[config.mk]
export PLATFORM = asap7
export DESIGN_NAME = instruction_sequencer_flat
export DESIGN_NICKNAME = d
export VERILOG_FILES = /design/src/rtl/instruction_sequencer_if.sv /design/src/rtl/instruction_sequencer.sv /design/src/flat_wrapper.sv
export SDC_FILE = /design/constraint.sdc
export NUM_CORES = 1
export LEC_CHECK = 0
export BUFFER_PORTS_ARGS = -buffer_cell BUFx4_ASAP7_75t_R
export CAP_MARGIN = 20
export CORE_MARGIN = 1
export CORE_UTILIZATION = 42
export CORNER = WC
export DETAILED_ROUTE_END_ITERATION = 10
export SKIP_LAST_GASP = 1
export SYNTH_ARGS = -nofsm -noshare
export SYNTH_HDL_FRONTEND = slang
export SYNTH_SLANG_ARGS = --single-unit
[constraint.sdc]
# times in ps, capacitances in fF
create_clock -name clk -period 750 [get_ports clk]
set_input_delay 225 -clock clk [delete_from_list [all_inputs] [get_ports clk]]
set_output_delay 225 -clock clk [all_outputs]
set_load 5 [all_outputs]
[src/rtl/instruction_sequencer_if.sv]
// Instruction memory read port plus the start/busy handshake towards the core.
interface instruction_sequencer_if #(
  parameter int INSTR_WIDTH = 32,
  parameter int ADDR_WIDTH  = 8
);
  logic [ADDR_WIDTH-1:0]  memAddr;
  logic                   memReadEnable;
  logic [INSTR_WIDTH-1:0] memData;
  logic [INSTR_WIDTH-1:0] instructionOut;
  logic                   coreStart;
  logic                   coreBusy;

  modport master (
    output memAddr, memReadEnable, instructionOut, coreStart,
    input  memData, coreBusy
  );

  modport slave (
    input  memAddr, memReadEnable, instructionOut, coreStart,
    output memData, coreBusy
  );
endinterface

[src/rtl/instruction_sequencer.sv]
// Fetch-and-issue front end: walks pc through a synchronous-read instruction
// memory, issues each word to the core with a start pulse and prefetches the next.
module instruction_sequencer #(
  parameter int                     INSTR_WIDTH = 32,
  parameter int                     ADDR_WIDTH  = 8,
  parameter logic [INSTR_WIDTH-1:0] HALT_INSTR  = {INSTR_WIDTH{1'b0}},
  parameter int                     ACK_TIMEOUT = 4
) (
  input  logic                  clk,
  input  logic                  reset,
  input  logic                  run,
  input  logic [ADDR_WIDTH-1:0] startAddr,
  instruction_sequencer_if.master bus,
  output logic                  running,
  output logic                  done,
  output logic                  error,
  output logic [ADDR_WIDTH-1:0] pc,
  output logic [15:0]           retired
);

  localparam int CW = $clog2(ACK_TIMEOUT + 1);
  localparam logic [CW-1:0] TIMEOUT_C = CW'(ACK_TIMEOUT);

  typedef enum logic [2:0] {
    IDLE     = 3'd0,
    FETCH    = 3'd1,
    WAIT_MEM = 3'd2,
    ISSUE    = 3'd3,
    EXEC     = 3'd4,
    DONE     = 3'd5
  } state_t;

  state_t                 state_r;
  logic [ADDR_WIDTH-1:0]  pc_r;
  logic [ADDR_WIDTH-1:0]  mem_addr_r;
  logic                   mem_re_r;
  logic [INSTR_WIDTH-1:0] instr_r;
  logic [INSTR_WIDTH-1:0] pref_r;
  logic                   pref_pending_r;
  logic                   busy_seen_r;
  logic [CW-1:0]          tmo_cnt_r;
  logic                   core_start_r;
  logic                   running_r;
  logic                   done_r;
  logic                   error_r;
  logic [15:0]            retired_r;

  logic [ADDR_WIDTH-1:0]  pc_adv_s;
  logic [INSTR_WIDTH-1:0] pref_s;

  // Prefetch bypass: the word landing this cycle is usable by the completion decision.
  always_comb begin
    pc_adv_s = pc_r;
    pref_s   = pref_r;
    if (pref_pending_r) begin
      pc_adv_s = pc_r + ADDR_WIDTH'(1);
      pref_s   = bus.memData;
    end else begin
      pc_adv_s = pc_r;
      pref_s   = pref_r;
    end
  end

  // Sequencer FSM; every output is registered alongside the state it belongs to.
  always_ff @(posedge clk or negedge reset) begin
    if (!reset) begin
      state_r        <= IDLE;
      pc_r           <= {ADDR_WIDTH{1'b0}};
      mem_addr_r     <= {ADDR_WIDTH{1'b0}};
      mem_re_r       <= 1'b0;
      instr_r        <= {INSTR_WIDTH{1'b0}};
      pref_r         <= {INSTR_WIDTH{1'b0}};
      pref_pending_r <= 1'b0;
      busy_seen_r    <= 1'b0;
      tmo_cnt_r      <= {CW{1'b0}};
      core_start_r   <= 1'b0;
      running_r      <= 1'b0;
      done_r         <= 1'b0;
      error_r        <= 1'b0;
      retired_r      <= 16'd0;
    end else begin
      core_start_r <= 1'b0;
      mem_re_r     <= 1'b0;
      case (state_r)
        IDLE: begin
          if (run) begin
            state_r    <= FETCH;
            pc_r       <= startAddr;
            retired_r  <= 16'd0;
            error_r    <= 1'b0;
            mem_re_r   <= 1'b1;
            mem_addr_r <= startAddr;
            running_r  <= 1'b1;
            done_r     <= 1'b0;
          end else begin
            running_r <= 1'b0;
            done_r    <= 1'b0;
          end
        end
        FETCH: begin
          state_r <= WAIT_MEM;
        end
        WAIT_MEM: begin
          instr_r <= bus.memData;
          pc_r    <= pc_r + ADDR_WIDTH'(1);
          if (bus.memData == HALT_INSTR) begin
            state_r   <= DONE;
            running_r <= 1'b0;
            done_r    <= 1'b1;
          end else begin
            state_r      <= ISSUE;
            core_start_r <= 1'b1;
            mem_re_r     <= 1'b1;
            mem_addr_r   <= pc_r + ADDR_WIDTH'(1);
          end
        end
        ISSUE: begin
          busy_seen_r    <= 1'b0;
          tmo_cnt_r      <= {CW{1'b0}};
          pref_pending_r <= 1'b1;
          state_r        <= EXEC;
        end
        EXEC: begin
          if (pref_pending_r) begin
            pref_r         <= bus.memData;
            pref_pending_r <= 1'b0;
            pc_r           <= pc_adv_s;
          end
          if (bus.coreBusy) begin
            busy_seen_r <= 1'b1;
          end
          // error is raised one cycle ahead of the move to DONE
          if (tmo_cnt_r == TIMEOUT_C) begin
            state_r   <= DONE;
            running_r <= 1'b0;
            done_r    <= 1'b1;
          end else if (!busy_seen_r && !bus.coreBusy) begin
            tmo_cnt_r <= tmo_cnt_r + CW'(1);
            if ((tmo_cnt_r + CW'(1)) == TIMEOUT_C) begin
              error_r <= 1'b1;
            end
          end else if (busy_seen_r && !bus.coreBusy) begin
            if (retired_r != 16'hFFFF) begin
              retired_r <= retired_r + 16'd1;
            end
            if (pref_s == HALT_INSTR) begin
              state_r   <= DONE;
              running_r <= 1'b0;
              done_r    <= 1'b1;
            end else begin
              instr_r      <= pref_s;
              state_r      <= ISSUE;
              core_start_r <= 1'b1;
              mem_re_r     <= 1'b1;
              mem_addr_r   <= pc_adv_s;
            end
          end
        end
        DONE: begin
          if (!run) begin
            state_r <= IDLE;
            done_r  <= 1'b0;
          end
        end
        default: begin
          state_r   <= IDLE;
          running_r <= 1'b0;
          done_r    <= 1'b0;
        end
      endcase
    end
  end

  assign bus.memAddr        = mem_addr_r;
  assign bus.memReadEnable  = mem_re_r;
  assign bus.instructionOut = instr_r;
  assign bus.coreStart      = core_start_r;
  assign running            = running_r;
  assign done               = done_r;
  assign error              = error_r;
  assign pc                 = pc_r;
  assign retired            = retired_r;

endmodule

[src/flat_wrapper.sv]
// flat-port wrapper written by rule: the top's interface ports become plain ports
module instruction_sequencer_flat 
#(
  parameter int                     INSTR_WIDTH = 32,
  parameter int                     ADDR_WIDTH  = 8,
  parameter logic [INSTR_WIDTH-1:0] HALT_INSTR  = {INSTR_WIDTH{1'b0}},
  parameter int                     ACK_TIMEOUT = 4
)
  (clk, reset, run, startAddr, running, done, error, pc, retired, bus_memAddr, bus_memReadEnable, bus_instructionOut, bus_coreStart, bus_memData, bus_coreBusy);
  instruction_sequencer_if #(.INSTR_WIDTH(INSTR_WIDTH), .ADDR_WIDTH(ADDR_WIDTH)) bus_i ();
  input  logic clk;
  input  logic reset;
  input  logic run;
  input  logic [ADDR_WIDTH-1:0] startAddr;
  output logic running;
  output logic done;
  output logic error;
  output logic [ADDR_WIDTH-1:0] pc;
  output logic [15:0] retired;
  output wire logic [$bits(bus_i.memAddr)-1:0] bus_memAddr;
  output wire logic [$bits(bus_i.memReadEnable)-1:0] bus_memReadEnable;
  output wire logic [$bits(bus_i.instructionOut)-1:0] bus_instructionOut;
  output wire logic [$bits(bus_i.coreStart)-1:0] bus_coreStart;
  input wire logic [$bits(bus_i.memData)-1:0] bus_memData;
  input wire logic [$bits(bus_i.coreBusy)-1:0] bus_coreBusy;
  assign bus_memAddr = bus_i.memAddr;
  assign bus_memReadEnable = bus_i.memReadEnable;
  assign bus_instructionOut = bus_i.instructionOut;
  assign bus_coreStart = bus_i.coreStart;
  assign bus_i.memData = bus_memData;
  assign bus_i.coreBusy = bus_coreBusy;
  instruction_sequencer #(.INSTR_WIDTH(INSTR_WIDTH), .ADDR_WIDTH(ADDR_WIDTH), .HALT_INSTR(HALT_INSTR), .ACK_TIMEOUT(ACK_TIMEOUT)) u_core (.clk(clk), .reset(reset), .run(run), .startAddr(startAddr), .bus(bus_i), .running(running), .done(done), .error(error), .pc(pc), .retired(retired));
endmodule
[asap7_excerpts/config.mk]
# Some lines of asap7/config.mk
# The design's config.mk overrides what is set with ?=.
export DONT_USE_CELLS          = *x1p*_ASAP7* *xp*_ASAP7*
export DONT_USE_CELLS          += SDF* ICG*
export PLACE_DENSITY ?= 0.60
export MIN_ROUTING_LAYER       ?= M2
export MIN_CLK_ROUTING_LAYER   ?= M4
export MAX_ROUTING_LAYER       ?= M7
[asap7_excerpts/tech.lef]
# Some lines of asap7/lef/asap7_tech_1x_201209.lef
LAYER M1
  TYPE ROUTING ;
  DIRECTION VERTICAL ;
  PITCH 0.036 ;
  WIDTH 0.018 ;
END M1
LAYER M2
  TYPE ROUTING ;
  DIRECTION HORIZONTAL ;
  WIDTH 0.018 ;
  PITCH 0.045 0.036 ;
END M2
LAYER M3
  TYPE ROUTING ;
  DIRECTION VERTICAL ;
  PITCH 0.036 ;
  WIDTH 0.018 ;
END M3
LAYER M4
  TYPE ROUTING ;
  DIRECTION HORIZONTAL ;
  PITCH 0.048 ;
  WIDTH 0.024 ;
END M4
LAYER M5
  TYPE ROUTING ;
  DIRECTION VERTICAL ;
  PITCH 0.048 ;
  WIDTH 0.024 ;
END M5
LAYER M6
  TYPE ROUTING ;
  DIRECTION HORIZONTAL ;
  PITCH 0.064 ;
  WIDTH 0.032 ;
END M6
LAYER M7
  TYPE ROUTING ;
  DIRECTION VERTICAL ;
  PITCH 0.064 ;
  WIDTH 0.032 ;
  TYPE ROUTING ;
  DIRECTION VERTICAL ;
END M7
# Some lines of asap7/lef/asap7sc7p5t_28_R_1x_220121a.lef
SITE asap7sc7p5t
  CLASS CORE ;
  SIZE 0.054 BY 0.270 ;
END asap7sc7p5t
[asap7_excerpts/setRC.tcl]
# Some lines of asap7/setRC.tcl
# kohm/um and fF/um, for estimates until the routed wires are extracted.
set_layer_rc -layer M2 -resistance 4.62311E-02 -capacitance 1.84542E-01
set_layer_rc -layer M3 -resistance 3.63251E-02 -capacitance 1.53955E-01
set_layer_rc -layer M4 -resistance 2.03083E-02 -capacitance 1.89434E-01
set_layer_rc -layer M5 -resistance 1.93005E-02 -capacitance 1.71593E-01
set_layer_rc -layer M6 -resistance 1.18619E-02 -capacitance 1.76146E-01
set_layer_rc -layer M7 -resistance 1.25311E-02 -capacitance 1.47030E-01
set_wire_rc -signal -resistance 3.23151E-02 -capacitance 1.73323E-01
set_wire_rc -clock -resistance 5.13971E-02 -capacitance 1.44549E-01
[asap7_excerpts/cells.lib]
/* Parts of the Liberty data used for synthesis and timing (excerpt, values as in the source).
   Cells: for some kinds of gate, the type with the most total area after synthesis (run 1). Some
   cells of the worst setup path after synthesis (run 1) are included. Some of that path's arcs have
   their delay table, with only the index points near the path's slews and loads. Of an arc's
   conditions, only those that set its delay on the path are kept. Units and nominal conditions, the
   same in each file, are given once. Everything else is left out. */
/* asap7/lib/NLDM/asap7sc7p5t_AO_RVT_SS_nldm_211120.lib.gz */
library (asap7sc7p5t_AO_RVT_SS_nldm_211120) {
  delay_model : table_lookup;
  capacitive_load_unit (1,ff);
  leakage_power_unit : "1pW";
  time_unit : "1ps";
  voltage_unit : "1V";
  input_threshold_pct_fall : 50;
  input_threshold_pct_rise : 50;
  nom_temperature : 100;
  nom_voltage : 0.63;
  output_threshold_pct_fall : 50;
  output_threshold_pct_rise : 50;
  slew_lower_threshold_pct_fall : 10;
  slew_lower_threshold_pct_rise : 10;
  slew_upper_threshold_pct_fall : 90;
  slew_upper_threshold_pct_rise : 90;
  operating_conditions (PVT_0P63V_100C) {
    process : 1;
    temperature : 100;
    voltage : 0.63;
  }
  lu_table_template (delay_template_7x7_x1) {
    variable_1 : input_net_transition;
    variable_2 : total_output_net_capacitance;
  }
  cell (AO21x1_ASAP7_75t_R) {
    area : 0.08748;
    leakage_power () {
      value : 1595.57;
    }
    pin (Y) {
      direction : output;
      function : "(A1 * A2) + (B)";
    }
    pin (A1) {
      direction : input;
      capacitance : 0.514506;
    }
    pin (A2) {
      direction : input;
      capacitance : 0.528252;
    }
    pin (B) {
      direction : input;
      capacitance : 0.529141;
    }
  }
  cell (AOI22x1_ASAP7_75t_R) {
    area : 0.1458;
    pin (Y) {
      direction : output;
      function : "(!A1 * !B1) + (!A1 * !B2) + (!A2 * !B1) + (!A2 * !B2)";
      timing () {
        related_pin : "A1";
        timing_sense : negative_unate;
        timing_type : combinational;
        when : "(A2 * !B1 * B2)";
        cell_rise (delay_template_7x7_x1) {
          index_1 ("20, 40, 80");
          index_2 ("0.72, 1.44");
          values ( \
            "21.8193, 26.3063", \
            "27.6632, 32.8458", \
            "35.5309, 42.4672" \
          );
        }
      }
    }
    pin (A1) {
      direction : input;
      capacitance : 0.987656;
    }
    pin (A2) {
      direction : input;
      capacitance : 1.12209;
    }
    pin (B1) {
      direction : input;
      capacitance : 0.901128;
    }
    pin (B2) {
      direction : input;
      capacitance : 1.03835;
    }
  }
}
/* asap7/lib/NLDM/asap7sc7p5t_INVBUF_RVT_SS_nldm_220122.lib.gz */
library (asap7sc7p5t_INVBUF_RVT_SS_nldm_211120) {
  lu_table_template (delay_template_7x7_x1) {
    variable_1 : input_net_transition;
    variable_2 : total_output_net_capacitance;
  }
  cell (INVx1_ASAP7_75t_R) {
    area : 0.04374;
    pin (Y) {
      direction : output;
      function : "!A";
      timing () {
        related_pin : "A";
        timing_sense : negative_unate;
        timing_type : combinational;
        cell_fall (delay_template_7x7_x1) {
          index_1 ("80, 160");
          index_2 ("1.44, 2.88");
          values ( \
            "32.2549, 44.0278", \
            "43.8698, 60.0924" \
          );
        }
      }
    }
    pin (A) {
      direction : input;
      capacitance : 0.578766;
    }
  }
}
/* asap7/lib/NLDM/asap7sc7p5t_SEQ_RVT_SS_nldm_220123.lib */
library (asap7sc7p5t_SEQ_RVT_SS_nldm_220123) {
  cell (DFFASRHQNx1_ASAP7_75t_R) {
    area : 0.37908;
    leakage_power () {
      value : 4004.39;
    }
    pin (QN) {
      direction : output;
      function : "IQN";
    }
    pin (CLK) {
      direction : input;
      capacitance : 0.433982;
    }
    pin (D) {
      direction : input;
      capacitance : 0.527811;
    }
    pin (RESETN) {
      direction : input;
      capacitance : 0.704025;
    }
    pin (SETN) {
      direction : input;
      capacitance : 1.02641;
    }
    ff (IQN,IQNN) {
      clear : "!SETN";
      clocked_on : "CLK";
      next_state : "!D";
      preset : "!RESETN";
    }
  }
}
/* asap7/lib/NLDM/asap7sc7p5t_SIMPLE_RVT_SS_nldm_211120.lib.gz */
library (asap7sc7p5t_SIMPLE_RVT_SS_nldm_211120) {
  lu_table_template (delay_template_7x7_x1) {
    variable_1 : input_net_transition;
    variable_2 : total_output_net_capacitance;
  }
  cell (AND2x2_ASAP7_75t_R) {
    area : 0.08748;
    pin (Y) {
      direction : output;
      function : "(A * B)";
      timing () {
        related_pin : "A";
        timing_sense : positive_unate;
        timing_type : combinational;
        cell_fall (delay_template_7x7_x1) {
          index_1 ("10, 20, 40, 80");
          index_2 ("1.44, 2.88");
          values ( \
            "31.3607, 36.1011", \
            "34.9035, 39.6551", \
            "42.3114, 47.0452", \
            "54.4402, 59.4088" \
          );
        }
      }
    }
    pin (A) {
      direction : input;
      capacitance : 0.447496;
    }
    pin (B) {
      direction : input;
      capacitance : 0.490388;
    }
  }
  cell (NAND2x1_ASAP7_75t_R) {
    area : 0.08748;
    pin (Y) {
      direction : output;
      function : "(!A) + (!B)";
      timing () {
        related_pin : "B";
        timing_sense : negative_unate;
        timing_type : combinational;
        cell_rise (delay_template_7x7_x1) {
          index_1 ("10, 20, 40");
          index_2 ("2.88, 5.76, 11.52");
          values ( \
            "28.3629, 46.9443, 83.8282", \
            "31.8669, 50.5575, 87.4359", \
            "39.2225, 57.8283, 94.6082" \
          );
        }
      }
    }
    pin (A) {
      direction : input;
      capacitance : 0.924899;
    }
    pin (B) {
      direction : input;
      capacitance : 0.924444;
    }
  }
  cell (NOR2x1_ASAP7_75t_R) {
    area : 0.08748;
    leakage_power () {
      value : 1352.53;
    }
    pin (Y) {
      direction : output;
      function : "(!A * !B)";
    }
    pin (A) {
      direction : input;
      capacitance : 0.940205;
    }
    pin (B) {
      direction : input;
      capacitance : 0.955654;
    }
  }
  cell (OR3x1_ASAP7_75t_R) {
    area : 0.08748;
    leakage_power () {
      value : 1201.74;
    }
    pin (Y) {
      direction : output;
      function : "(A) + (B) + (C)";
      timing () {
        related_pin : "B";
        timing_sense : positive_unate;
        timing_type : combinational;
        cell_fall (delay_template_7x7_x1) {
          index_1 ("20, 40, 80");
          index_2 ("1.44, 2.88, 5.76");
          values ( \
            "51.1394, 60.1678, 75.676", \
            "55.5064, 64.4964, 80.0209", \
            "63.2275, 72.5394, 88.192" \
          );
        }
      }
    }
    pin (A) {
      direction : input;
      capacitance : 0.549179;
    }
    pin (B) {
      direction : input;
      capacitance : 0.510903;
    }
    pin (C) {
      direction : input;
      capacitance : 0.511424;
    }
  }
  cell (OR4x1_ASAP7_75t_R) {
    area : 0.10206;
    pin (Y) {
      direction : output;
      function : "(A) + (B) + (C) + (D)";
      timing () {
        related_pin : "D";
        timing_sense : positive_unate;
        timing_type : combinational;
        cell_fall (delay_template_7x7_x1) {
          index_1 ("5, 10, 20, 40");
          index_2 ("0.72, 1.44, 2.88, 5.76");
          values ( \
            "56.8821, 63.1783, 73.3117, 90.016", \
            "57.9101, 64.2198, 74.318, 91.0416", \
            "59.705, 66.0229, 76.118, 92.8381", \
            "62.8918, 69.2171, 79.3043, 96.0238" \
          );
        }
      }
    }
    pin (A) {
      direction : input;
      capacitance : 0.553988;
    }
    pin (B) {
      direction : input;
      capacitance : 0.50988;
    }
    pin (C) {
      direction : input;
      capacitance : 0.505853;
    }
    pin (D) {
      direction : input;
      capacitance : 0.524946;
    }
  }
}
======== Yosys cells after proc, flatten, opt, wreduce, memory -nomap -nowiden ========
Index checks and enable logic that the tools add are counted.
word-level totals
  bits in registers ....................... 109
  latch bits .............................. 0
  bits in writable memories ............... 0
  memory bits (read-only) ................. 0
  bits of input ports ..................... 44
  output and inout bits ................... 69
  logic and storage cells ................. 128
  memories kept ........................... 0
operators by class
  add/sub/neg operators ................... 3
  multiply operators ...................... 0
  divide/modulo/power cells ............... 0
  magnitude comparators ................... 0
  eq/ne operators ......................... 24
  shift-type cells ........................ 0
  mux-type cells .......................... 62
  bitwise gates (word level) .............. 2
  reductions and logical operators ........ 23
operators by type and width
  cell                                                                      count
  32-bit 2-to-1 mux                                                         5
  16-bit 2-to-1 mux                                                         5
  32-bit logical NOT                                                        2
  8-bit 2-to-1 mux                                                          8
  32-bit case mux with 2 select lines                                       1
  8-bit case mux with 3 select lines                                        2
  16-bit case mux with 2 select lines                                       1
  3-bit 2-to-1 mux                                                          9
  1-bit 2-to-1 mux                                                          22
  3-bit case mux with 6 select lines                                        1
  16-bit by 1-bit adder with 16-bit output (second input constant)          1
  16-bit inequality test (second input constant)                            1
  5-bit AND reduction                                                       3
  2-bit inequality test (second input constant)                             7
  3-bit == test (second input constant)                                     4
  2-bit by 1-bit inequality test with 1-bit output (second input constant)  6
  6-bit AND reduction                                                       2
  8-bit by 1-bit adder with 8-bit output (second input constant)            1
  1-bit case mux with 2 select lines                                        4
  1-bit case mux with 4 select lines                                        2
  7-bit AND reduction                                                       1
  3-bit by 2-bit == test with 1-bit output (second input constant)          2
  3-bit by 1-bit inequality test with 1-bit output (second input constant)  2
  3-bit case mux with 2 select lines                                        1
  15 further kinds                                                          21

======== Logic depth before layout (Yosys ltp) ========
Gate-level depths: netlist (run 1).
  word-level depth ........................ 7
  gate-level depth with buffers ........... 10

======== Worst setup path before layout (run 1) ========
Ideal clock, no wire load.
  path kind ............................... input to register
  start point ............................. input port bus_memData[16]
  end point ............................... register u_core.mem_addr_r[6], in the netlist u_core.bus.memAddr[6]
  library setup time ...................... 39.2 ps
  data arrival time ....................... 573.3 ps
  path slack .............................. 137.5 ps
  stages on the path ...................... 7
  path buffers ............................ 0
  path through ............................ OR4x1 OR4x1 OR3x1 AND2x2 NAND2x1 INVx1 AOI22x1
on the way
  word-level cells in the longest chain between the ends .. 4
ends and longest elaborated chain
  item                                    RTL line                      RTL
  from (decl)                             flat_wrapper.sv:24            input wire logic [$bits(bus_i.memData)-1:0] bus_memData;
  32-bit 2-to-1 mux                       --
  32-bit logical NOT                      instruction_sequencer.sv:146  if (pref_s == HALT_INSTR) begin
  2-bit inequality test (no source line)  --
  7-bit AND reduction (no source line) *  --
  to (signal assigned)                    instruction_sequencer.sv:92   mem_addr_r <= startAddr;
  to (signal assigned)                    instruction_sequencer.sv:114  mem_addr_r <= pc_r + ADDR_WIDTH'(1);
  to (signal assigned)                    instruction_sequencer.sv:155  mem_addr_r <= pc_adv_s;
  to (decl)                               instruction_sequencer.sv:35   logic [ADDR_WIDTH-1:0] mem_addr_r;
Mark *: on every way between the ends. The rest lies on a longest branch, timed or not.
A chain may end at the register's enable or synchronous reset.

======== Worst setup path after layout (run 1) ========
  start point ............................. register u_core.retired_r[3], in the netlist u_core.retired[3]
  end point ............................... register u_core.retired_r[8], in the netlist u_core.retired[8]
on the way
  word-level cells in the longest chain between the ends .. 6
ends and longest elaborated chain
  item                                      RTL line                      RTL
  from (decl)                               instruction_sequencer.sv:46   logic [15:0] retired_r;
  from (signal assigned)                    instruction_sequencer.sv:144  retired_r <= retired_r + 16'd1;
  16-bit by 1-bit adder with 16-bit output  instruction_sequencer.sv:144
  16-bit 2-to-1 mux                         instruction_sequencer.sv:143  if (retired_r != 16'hFFFF) begin
  16-bit 2-to-1 mux                         instruction_sequencer.sv:142  end else if (busy_seen_r && !bus.coreBusy) begin
  16-bit 2-to-1 mux                         instruction_sequencer.sv:137  end else if (!busy_seen_r && !bus.coreBusy) begin
  16-bit 2-to-1 mux                         instruction_sequencer.sv:133  if (tmo_cnt_r == TIMEOUT_C) begin
  16-bit case mux with 2 select lines       instruction_sequencer.sv:84   case (state_r)
Several ways; a longest one is shown, not always the timed one. The select of a mux whose other input is x is not followed.

======== Cells and area after synthesis (run 1), for the excerpt's cell types ========
instances and area
  cell              count  total area (µm²)
  DFFASRHQNx1       109    41.320
  AO21x1            95     8.311
  OR3x1             85     7.436
  NOR2x1            81     7.086
  INVx1             83     3.630
  NAND2x1           18     1.575
  OR4x1             15     1.531
  AND2x2            16     1.400
  AOI22x1           5      0.729
  other types (28)  278    30.254
  total             785    103.270

======== Worst setup path after synthesis (run 1), arc by arc ========
Ideal clock, no wire load.
start of the path
  path kind ............................... input to register
  input arrival ........................... 225.0 ps
arcs
  cell     pins     edges         input slew (ps)  output load (fF)  cell delay (ps)  arrival at the output (ps)
  OR4x1    D -> Y   fall -> fall  0.0              1.04              58.6             283.6
  OR4x1    D -> Y   fall -> fall  25.8             2.70              75.7             359.4
  OR3x1    B -> Y   fall -> fall  42.4             2.04              59.7             419.1
  AND2x2   A -> Y   fall -> fall  31.9             1.93              40.9             460.0
  NAND2x1  B -> Y   fall -> rise  18.0             4.98              44.8             504.7
  INVx1    A -> Y   rise -> fall  84.3             2.47              41.5             546.2
  AOI22x1  A1 -> Y  fall -> rise  44.4             0.53              27.1             573.3
at the end point
  data arrival time ....................... 573.3 ps
  data required time ...................... 710.8 ps
  path slack .............................. 137.5 ps

==> summary.md, run 1 <==
The netlist uses 37 different library cells. The sequential share of the synthesized area is 40.0%. In this run the power density over the cells is 7230 nW/um^2. Summed over all failing endpoints, the final setup total negative slack is 0 ps. Gates resized during post-CTS repair numbered 0. The number of instances on the worst hold path works out to 1.

The clock drives 109 sinks. The tools report the via count of the first global-routing pass as 7151. For the data arrival time of the worst path, the log shows 671 ps. In this run the most used layer during global routing was M2. Hold timing on the final database bottoms out at a slack of 84.2 ps.

The worst hold path belongs to the class register to register. For this design the top-level I/O count stands at 113. Post-synthesis share of cell area spent on and, or, nand and nor gates: 23.9%. The logs give 0 for the count of maximum capacitance violations and 1740 um for the post-DP HPWL. Dividing the detail-routed wire length by the instance count gives 2.35 um. In this run the standard cell core region covers 240 um^2. Sorting the synthesized cells by area gives the leading types as DFFASRHQNx1_ASAP7_75t_R (40%), AO21x1_ASAP7_75t_R (8.0%), OR3x1_ASAP7_75t_R (7.2%).

The count of buffers added on input and output ports is 112. The number of warning messages in the yosys log was 1. Setup repair after global routing left no endpoint under its margin. The mean instance size in the synthesized netlist is 0.132 um^2, and the overflow left after global routing is 0. The number of synthesized register bits came out at 109.

The type of origin of the critical path is a register. The main combinational cell family by area after synthesis was compound AO/OA/AOI/OAI gates. The die is 17.7 um wide. The congestion estimate from routability-driven global placement came to 0.544. The M2 track demand over resource is 22.9%, and the summed area of non-filler cells in the final layout is 119 um^2. Arithmetic-cell share of the synthesized area counting full adders, half adders and majority gates: 0%. Buffer levels on the longest clock path: 2. The area of the mapped netlist is 103 um^2, and the worst endpoint required time is 823 ps. The tools report the post-CTS setup buffer count as 0. The tools report the peak clock frequency supported by timing as 1.67 GHz. At the pin with the least slew margin, the transition time is 207 ps.

The flow ran to the end, and the final reports show no timing, DRC or antenna violations. The overall die area came out at 313 um^2. For the finished layout, the period the worst path requires is 598 ps. The max-slew violation count came out at 0. The worst setup skew after layout came out at 8.74 ps. 0 antenna diodes ended up in the layout. Synthesized netlist cell count: 785. For this block, the initial DRC count from the detailed router was 234. The synthesized netlist devotes 0.155% of its cell area to XOR and XNOR gates. TritonCTS built the clock tree.

For this run, the detailed router's first-pass iteration total came to 4. The critical path is of the register to register type. The proportion of layout cells with a drive suffix above 1 is 29.1%, and the post-detailed-route via-to-cell ratio is 7.59. The tools report the initial cell density of the core as 43.0%. In this run the number of H-tree levels came out at 3. In this run the tightest slew margin relative to its limit is 35.3%. Total global-route track usage: 9.41%.

The synthesized netlist devotes 25.5% of its cell area to compound gates. The share of the cycle needed by the critical path after routing was 79.7%. Measured along the y axis, the die boundary spans 17.7 um.

Of all nets on the critical path, the largest fanout is 15. For the net count reported at finish, the log shows 986. Compared with the post-synthesis result, the final layout area differs by 15.2%. The pin count of the biggest net entering global routing came out at 59. For the clock latency reported for the late side of the worst-skew pair, the log shows 100 ps. Peak ir drop on the vdd network: 2240 uV. Clock-pin slew was measured on the worst setup and hold paths at 50 ps. The detail route stage leaves a number of antenna-violating nets equal to 0. Global routing used 2.49% of the available M4 tracks. Setup violations remaining at the end of the flow were counted as 0.

For the wire length of the first global-routing pass, the log shows 3830 um. The share of the synthesized area in the top cell type is 40.0%, and the total wire length after detailed routing is 2490 um. Power comes to 860 uW.

The nature of the critical path endpoint is a register. The final-report hold violation count was 0; the depth of the worst register-to-register path was 6. The M3 layer usage reported by global route was 18.2%. The number of core rows came out at 57.

The analysis attributes to cell leakage a power of 1.15 uW. The run gives 9 as the number of buffers created by CTS. The routed layout has 8057 vias. The instance area at placement is 117 um^2.

In this run the clock root is driven by a BUFx4_ASAP7_75t_R. For this run, design rule violations remaining after detail routing come to 0. The cell accounting for the most synthesized area is DFFASRHQNx1_ASAP7_75t_R.

Number of buffers added to fix hold violations after cts: 0.
==> synthesized netlist by cell type <==
cell	count
NAND3x1_ASAP7_75t_R	6
AOI211x1_ASAP7_75t_R	1
OR2x4_ASAP7_75t_R	1
AOI22x1_ASAP7_75t_R	5
AND4x2_ASAP7_75t_R	5
NOR3x1_ASAP7_75t_R	1
AND3x1_ASAP7_75t_R	8
BUFx3_ASAP7_75t_R	5
OR4x2_ASAP7_75t_R	3
INVx1_ASAP7_75t_R	83
BUFx2_ASAP7_75t_R	87
BUFx12f_ASAP7_75t_R	1
NOR2x2_ASAP7_75t_R	1
OA22x2_ASAP7_75t_R	5
OR5x2_ASAP7_75t_R	2
OR2x2_ASAP7_75t_R	8
NOR2x1_ASAP7_75t_R	81
AND2x2_ASAP7_75t_R	16
AND4x1_ASAP7_75t_R	13
OAI21x1_ASAP7_75t_R	12
AND2x4_ASAP7_75t_R	1
DFFASRHQNx1_ASAP7_75t_R	109
TIEHIx1_ASAP7_75t_R	1
OA21x2_ASAP7_75t_R	18
NAND2x1_ASAP7_75t_R	18
AND5x1_ASAP7_75t_R	1
OR3x1_ASAP7_75t_R	85
AO32x1_ASAP7_75t_R	12
AOI21x1_ASAP7_75t_R	11
OR4x1_ASAP7_75t_R	15
XOR2x2_ASAP7_75t_R	1
AO221x1_ASAP7_75t_R	3
OR5x1_ASAP7_75t_R	1
AO21x1_ASAP7_75t_R	95
AO22x1_ASAP7_75t_R	2
OA222x2_ASAP7_75t_R	32
OA211x2_ASAP7_75t_R	36
==> cell usage in the layout (no fill, tap or decap), types with 13 or more instances in the layout <==
cell type / n
NAND2x1_ASAP7_75t_R: 18
INVx1_ASAP7_75t_R: 83
OR3x1_ASAP7_75t_R: 85
TIEHIx1_ASAP7_75t_R: 109
DFFASRHQNx1_ASAP7_75t_R: 109
AND2x2_ASAP7_75t_R: 16
OA211x2_ASAP7_75t_R: 36
OA222x2_ASAP7_75t_R: 32
OR4x1_ASAP7_75t_R: 15
OA21x2_ASAP7_75t_R: 18
AND4x1_ASAP7_75t_R: 13
AO21x1_ASAP7_75t_R: 95
BUFx4_ASAP7_75t_R: 120
NOR2x1_ASAP7_75t_R: 81
==> sequential cells by signal (all words and copies together), names as in the netlist <==
register                   count
u_core.bus.coreStart           1
u_core.bus.instructionOut     32
u_core.bus.memAddr             8
u_core.bus.memReadEnable       1
u_core.busy_seen_r             1
u_core.done                    1
u_core.error                   1
u_core.pc                      8
u_core.pref_pending_r          1
u_core.pref_r                 32
u_core.retired                16
u_core.running                 1
u_core.state_r                 3
u_core.tmo_cnt_r               3
==> worst paths after layout <==
check,start,end,slack (ps)
max reg2reg,u_core.retired[3],u_core.retired[8],152
min,u_core.bus.memAddr[0],u_core.bus.memAddr[0],84
min reg2reg,u_core.bus.memAddr[0],u_core.bus.memAddr[0],84
max in group asynchronous,reset,u_core.bus.instructionOut[15],450
min in group asynchronous,reset,u_core.retired[2],139
max,u_core.retired[3],u_core.retired[8],152
==> critical path, cell delays in order, from the launching register on <==
cell and delay, ps:
DFFASRHQNx1_ASAP7_75t_R 121, OR5x2_ASAP7_75t_R 113, OR4x2_ASAP7_75t_R 92, OR5x2_ASAP7_75t_R 103, AND2x4_ASAP7_75t_R 53, OA211x2_ASAP7_75t_R 67
NOR2x2_ASAP7_75t_R 17
==> through the flow <==
step | setup slack (ps) | utilization, % | cells
2_1_floorplan | 137 | - | 893
3_3_place_gp | 84.4 | 48.8 | 1045
3_5_place_dp | 80.3 | 48.8 | 1045
4_1_cts | 157 | 49.5 | 1061
5_1_grt | 140 | 49.5 | 1061
6_report | 152 | 49.5 | 1061
==> where the power goes <==
group / internal, uW / switching [uW] / leakage [uW] / total, uW
Sequential: 212 / 48.8 / 0.255 / 261
Combinational: 249 / 277 / 0.866 / 527
Clock: 26.6 / 45.5 / 0.0278 / 72.2
Total: 488 / 371 / 1.15 / 860
==> area by class of cell <==
cell class | count | area [um^2]
Fill cell | 1362 | 121
Multi-Input combinational cell | 499 | 51.2
Sequential cell | 109 | 41.3
Timing Repair Buffer | 131 | 13.0
Tie cell | 109 | 4.77
Inverter | 83 | 3.63
Tap cell | 114 | 3.32
Clock buffer | 11 | 1.27
Clock inverter | 5 | 0.408
==> kinds of logic after synthesis <==
group | count (synthesis)
xor+xnor | 1
buf+inv | 176
flops | 109
compound gates | 232
other cells | 1
simple gates | 266
==> layer usage <==
metal	vias to the layer above	share of wire, %	wire (um)
M1	2977	-	-
M2	4527	40	1010
M3	477	48	1190
M4	76	8.8	218
M5	0	2.9	72
M6	0	0	0
M7	-	0	0
Power figures use the tool's default switching activity.
==> run 2, diff against run 1 <==
Settings changed: PLACE_DENSITY set to 0.65.
Clock period 750 ps to 480 ps, I/O delays scaled along.
==> run 2 against run 1 <==
  * The run now ends with setup timing unresolved
  * Critical path depth grew 1
  * Worst hold slack got worse by 25 ps
  * Sequential power increased by 51%
  * Critical endpoint is now u_core.retired[2]
  * Global-route usage fell by 0.080 points
  * Maximum frequency grew 17%
  * Routed wire length decreased by 1.0%
  * Highest routed layer unchanged
  * First-iteration DRC count down 28%
==> summary.md, run 2 (synthesized netlist as in run 1, its figures left out) <==
Setup repair after global routing could not meet its margin everywhere. The longest clock path from root to sink contains 2 buffers. Wire segments on M4 add up to 217 um in the final route. Weighted congestion at the end of routability-driven global placement: 0.561.

The tools report the via count of the first global-routing pass as 7452. The logs give 1220 um for the routed length on M3 and 583 ps for the data arrival time of the worst path. The measured slew at the worst slew-check pin is 161 ps. The number of core rows is 57, and the net count reported at finish is 1082. The post-synthesis to final-layout area growth was 23.6%. The H-tree generated during clock tree synthesis spans 3 levels.

Setup violations remaining at the end of the flow were counted as 15. Measured along the x axis, the die boundary spans 17.7 um. The power density over the cells works out to 10900 nW/um^2. The max-slew violation count is 0, and the clock period minus worst slack is 510 ps. The end-of-flow core utilization is 53.1%. Instance area at placement: 125 um^2. The tools report the overall die area as 313 um^2. The run finished, with violations left. Clock-pin slew was measured on the worst setup and hold paths at 50 ps. STA classifies the critical path endpoint as a register. Total via count in the routed design: 8480. The worst hold path belongs to the class input pin to async pin. Detailed placement ended at an HPWL of 1790 um. The tools report the summed area of non-filler cells in the final layout as 128 um^2. Remaining routing DRC violations: 0. The run gives 0 as the number of inserted diodes. Overflow left after global routing: 0. Total power for the finished layout comes to 1400 uW. Across the VDD grid, the largest voltage drop is 4530 uV. Worst setup skew after layout: 9.79 ps. On the final layout, the worst hold slack is 59.0 ps.

The worst setup path is launched from a register. The total area inside the core boundary comes to 240 um^2. The count of pins on the block boundary is 113, and the remaining antenna violation count is 0.

In this run the vertical extent of the chip is 17.7 um. The logs give 554 ps for the worst endpoint required time and 9 for the number of buffers created by CTS. Share of the cycle needed by the critical path after routing: 106%. The logs give 4 for the first-pass iteration count of the detailed router and 962 um for the wire length on M2. The logs give 0 for the final-report hold violation count and 1.33 uW for the total leakage power. The peak clock frequency supported by timing is 1.96 GHz, and the relative max-transition margin is 49.6%. In the layout the commonest cells are BUFx4_ASAP7_75t_R (118), DFFASRHQNx1_ASAP7_75t_R (109), TIEHIx1_ASAP7_75t_R (109).

The critical path in this run is classified as register to register. Commonest non-fill, non-tap cell in the layout: BUFx4_ASAP7_75t_R. Cells with a size suffix above 1 make up 36.6% of the layout. The count of input and output buffers works out to 112. Max-cap violations in this run came to 0. The root cell of the clock tree was BUFx4_ASAP7_75t_R. The final reports fail on setup timing. In this run, the number of DRC markers left after iteration 0 of detailed routing was 169. The final critical-path setup slack came out at -29.5 ps. The largest fanout on the critical path came out at 8.

TritonCTS built the clock tree. The wire length of the first global-routing pass came out at 3820 um. Dividing the detail-routed wire length by the instance count gives 2.13 um. The clock drives 109 sinks. The tools report the total global-route track usage as 9.33%. Wires add up to 2470 um. The tools report the pin count of the biggest net entering global routing as 52. In the routed layout, each cell is associated on average with a via count of 7.33.

The clock latency reported for the late side of the worst-skew pair is 102 ps, and the initial cell density of the core is 43.0%.
==> run 2: repair_timing <==
item                       4_1_cts  5_1_grt
setup buffers                    2        1
resized for setup                3       12
hold buffers                     0        0
setup endpoints to repair       17       47
pin swaps                       12        4
==> run 2: worst max-delay path, stage by stage, from the launching register on <==
cell	delay, ps
DFFASRHQNx1_ASAP7_75t_R	104
OR5x2_ASAP7_75t_R	87
OR4x2_ASAP7_75t_R	68
OR5x2_ASAP7_75t_R	98
AND2x4_ASAP7_75t_R	46
BUFx2_ASAP7_75t_R	37
OAI21x1_ASAP7_75t_R	12
AO21x1_ASAP7_75t_R	31
==> run 2: power by group <==
group	internal, uW	total, uW	switching (uW)
clock network	45.4	116	71.1
registers	332	393	61.0
logic	428	888	458
==> run 2: layer usage <==
metal | vias up | track usage, % | part of all wire (%)
M1 | 3169 | - | -
M2 | 4706 | 22.2 | 39
M3 | 522 | 18.8 | 49
M4 | 83 | 2.40 | 8.8
M5 | 0 | 2.20 | 2.6
M6 | 0 | 0 | 0
M7 | - | 0 | 0
==> run 2: final timing paths <==
kind,start,to,slack (ps),cells past startpoint
max reg2reg,u_core.retired[4],u_core.retired[2],-30,7
min reg2reg,u_core.bus.memAddr[0],u_core.bus.memAddr[0],96,1
min,reset,u_core.pref_r[10],59,1
max in group asynchronous,reset,u_core.bus.instructionOut[28],286,2
max,u_core.retired[4],u_core.retired[2],-30,7
min in group clk,bus_memData[28],u_core.pref_r[28],84,2
==> run 2: final cells by class <==
class | count | area (um^2)
sequential | 109 | 41.3
tap | 114 | 3.32
clock inverter | 4 | 0.350
fill | 1383 | 113
tie | 109 | 4.77
timing repair buffer | 227 | 21.2
inverter | 83 | 3.69
multi-input combinational | 499 | 51.6
clock buffer | 12 | 1.40
==> run 2: stage by stage <==
step | setup WS [ps] | setup TNS (ps) | instances
final | -29.5 | -302 | 1157
after global routing | -38.2 | -500 | 1157
after CTS | -35.2 | -386 | 1156
after detailed placement | -63.3 | -2557 | 1138
after global placement | -61.9 | -2537 | 1138
after floorplan | -93.2 | -1268 | 893
==> run 3, diff against run 2 <==
Settings changed: HOLD_SLACK_MARGIN set to 8.0, TNS_END_PERCENT set to 50.
==> run 3 against run 2 <==
  * Routed wire length up 1.3%
  * Sequential share of layout area hardly changed
  * Largest power group unchanged
  * Register-to-register slack lost 9.8 ps
  * Flip-flop and latch count is the same
  * Setup slack worse by 9.8 ps
  * Clock power down 6%
  * Critical path depth is 1 lower
  * Cell count up 0.35%
  * Via count is 1.2% higher
  * Largest cell class unchanged
  * First-iteration DRC count is 43% higher
  * Worst hold slack better by 4.5 ps
  * The flow still finishes with violations (setup timing)
==> summary.md, run 3 (synthesized netlist as in run 1, its figures left out) <==
The run finished, with violations left. The checks that failed: setup timing. The run gives 101 ps as the clock latency reported for the late side of the worst-skew pair. The worst-case IR drop observed on VDD is 3890 uV. The peak clock frequency supported by timing was 1.93 GHz. Buffers placed on the I/O ports in this run total 112. Via count of the first global-routing pass: 7586. For the max-slew violation count, the log shows 0. The final-report hold violation count was 0; the share of the cycle needed by the critical path after routing was 108%. Final critical-path setup slack: -39.4 ps. The floorplan has 57 rows.

The tools report the routed length on M3 as 1230 um. In this run the worst hold path is classified as input pin to async pin. The number of inserted diodes is 0, and the total via count in the routed design is 8579.

The clock period minus worst slack works out to 519 ps. Leaving out fill and tap cells, the most frequent cells in the layout are BUFx4_ASAP7_75t_R (119), DFFASRHQNx1_ASAP7_75t_R (109), TIEHIx1_ASAP7_75t_R (109). Once detailed placement completed, the half-perimeter wirelength came to 1830 um. Summed over all cells, the static leakage comes to 1.33 uW. The clock net in this run drives a total of 109 sinks.

After clock tree synthesis, the clock-pin slew on the worst setup and hold paths is 46 ps. After filler insertion, the fill cell instance count of the layout stands at 1368. Weighted congestion at the end of routability-driven global placement: 0.568. The tools report the end of the worst register-to-register path as u_core.retired[8].

Leaving out fill and tap cells, the most frequent cell in the layout is BUFx4_ASAP7_75t_R. The tools report the buffer levels on the longest clock path as 2. The total negative slack for setup checks came out at -462 ps. The tools report the count of pins on the block boundary as 113. After detailed placement, the total cell area comes to 125 um^2. Headroom to the max-slew limit came out at 42.7%. The logs give 0 for the remaining antenna violation count and 1390 uW for the post-route total power. Setup violations remaining at the end of the flow were counted as 15. The worst register-to-register path begins at u_core.retired[4].

The tools report the overall die area as 313 um^2. In this run the register-to-register setup slack is -39 ps. The die outline height was 17.7 um; the data arrival time of the worst path was 595 ps. Type of origin of the critical path: a register. Traced cell by cell, the critical path runs through OR5x2 > OR4x2 > OR5x2 > AND2x4 > OA211x2 > NOR2x2. The tools report the first-pass iteration count of the detailed router as 4. For the worst hold slack, the log shows 63.5 ps. The detailed router put a total of 977 um of wire on M2. In this run, the number of DRC markers left after iteration 0 of detailed routing was 242.

At the pin with the least slew margin, the transition time is 183 ps. The cell that appears most often on the critical path is OR5x2_ASAP7_75t_R. Across the routed clock network, the largest skew measured is 8.95 ps. Longest individual stage delay on the worst path: 106 ps. The run gives 240 um^2 as the area of the core. The floorplan step set the die width to 17.7 um.

The net count of the finished layout is 1086. Counting the buffers created by CTS gives 9. The cell at the slowest stage of the critical path was OR5x2_ASAP7_75t_R. The power density over the cells came out at 10900 nW/um^2. STA classifies the critical path endpoint as a register. Dividing the detail-routed wire length by the instance count gives 2.15 um. The tools report the root cell of the clock tree as BUFx4_ASAP7_75t_R. The total wire length after detailed routing is 2500 um, and the pin count of the biggest net entering global routing is 54.

In the routed design, unresolved DRC markers number 0. Compared with the post-synthesis result, the final layout area differs by 23.6%. At the placement stage, the worst setup path has a slack of -61.0 ps. Detailed routing placed a total of 222 um of wire on M4. In this run the number of H-tree levels came out at 3.

The largest fanout on the critical path is 5. Depth of the worst register-to-register path: 6. The post-detailed-route via-to-cell ratio came out at 7.39. Setup repair after global routing could not meet its margin everywhere.

Kind of critical path: register to register. With fillers left out, the area of the finished cells amounts to 128 um^2. In the final layout, the share of cells above drive strength 1 is 37.0%.

Wire length of the first global-routing pass: 3920 um. TritonCTS built the clock tree. For this configuration, the core starts out at a cell density of 43.0%. At the worst endpoint, the required time is 556 ps. The total global-route track usage is 9.53%, and the count of maximum capacitance violations is 0. After global routing the overflow that remains totals 0.
[run 3: cell count changes in the layout (fill, tap and decap cells not counted), sizes merged]
cell,previous run,this run
BUF,239,241
AND2,17,18
INV,87,88
[run 3: worst max path at each step]
stage	end	startpoint	slack (ps)	depth (start not counted)
after floorplan	u_core.retired[8]	u_core.retired[1]	-93	7
after detailed placement	u_core.bus.memAddr[6]	bus_memData[15]	-61	8
after global routing	u_core.retired[8]	u_core.retired[4]	-48	6
final	u_core.retired[8]	u_core.retired[4]	-39	6
after CTS	u_core.retired[12]	u_core.retired[0]	-43	7
after global placement	u_core.bus.memAddr[6]	bus_memData[15]	-58	8
[run 3: final cells by class]
class                           count  area, um^2  share of cell area [%]
Multi-Input combinational cell    500        51.6                    40.4
Tap cell                          114        3.32                    2.60
Inverter                           83        3.67                    2.88
Clock inverter                      5       0.408                   0.320
Tie cell                          109        4.77                    3.74
Sequential cell                   109        41.3                    32.4
Timing Repair Buffer              230        21.3                    16.7
Clock buffer                       11        1.20                   0.937
[run 3: where the power goes]
part           internal, uW  switching, uW
clock network          39.0           70.3
registers               332           62.5
logic                   430            459
total                   800            592
[run 3: timing repair]
item                       CTS  global route
cloned                       1             0
pin swaps                   10             5
setup buffers                0             4
gates resized for setup      2            10
hold buffers                 0             0
setup endpoints to repair   39            48
[run 3: through the flow]
step | util [%] | std cells
detailed placement | 52.2 | 1140
global placement | 52.2 | 1140
finish | 53.1 | 1161
floorplan | - | 893
global route | 53.1 | 1161
CTS | 52.9 | 1157
[run 3: metal layers]
| metal | part of all wire [%] | vias to the layer above | GRT usage (%) |
|---|---|---|---|
| M5 | 2.5 | 0 | 1.83 |
| M7 | 0 | - | 0 |
| M1 | - | 3178 | - |
| M6 | 0 | 0 | 0 |
| M4 | 8.9 | 79 | 2.78 |
| M2 | 39 | 4826 | 23.1 |
| M3 | 49 | 496 | 18.9 |
[run 3: worst max-delay path: cells and delay by family, from the launching register on]
family             cells  cell delay (ps)
AOI/OAI and AO/OA      1               60
DFF                    1              103
and+or+nand+nor        5              331
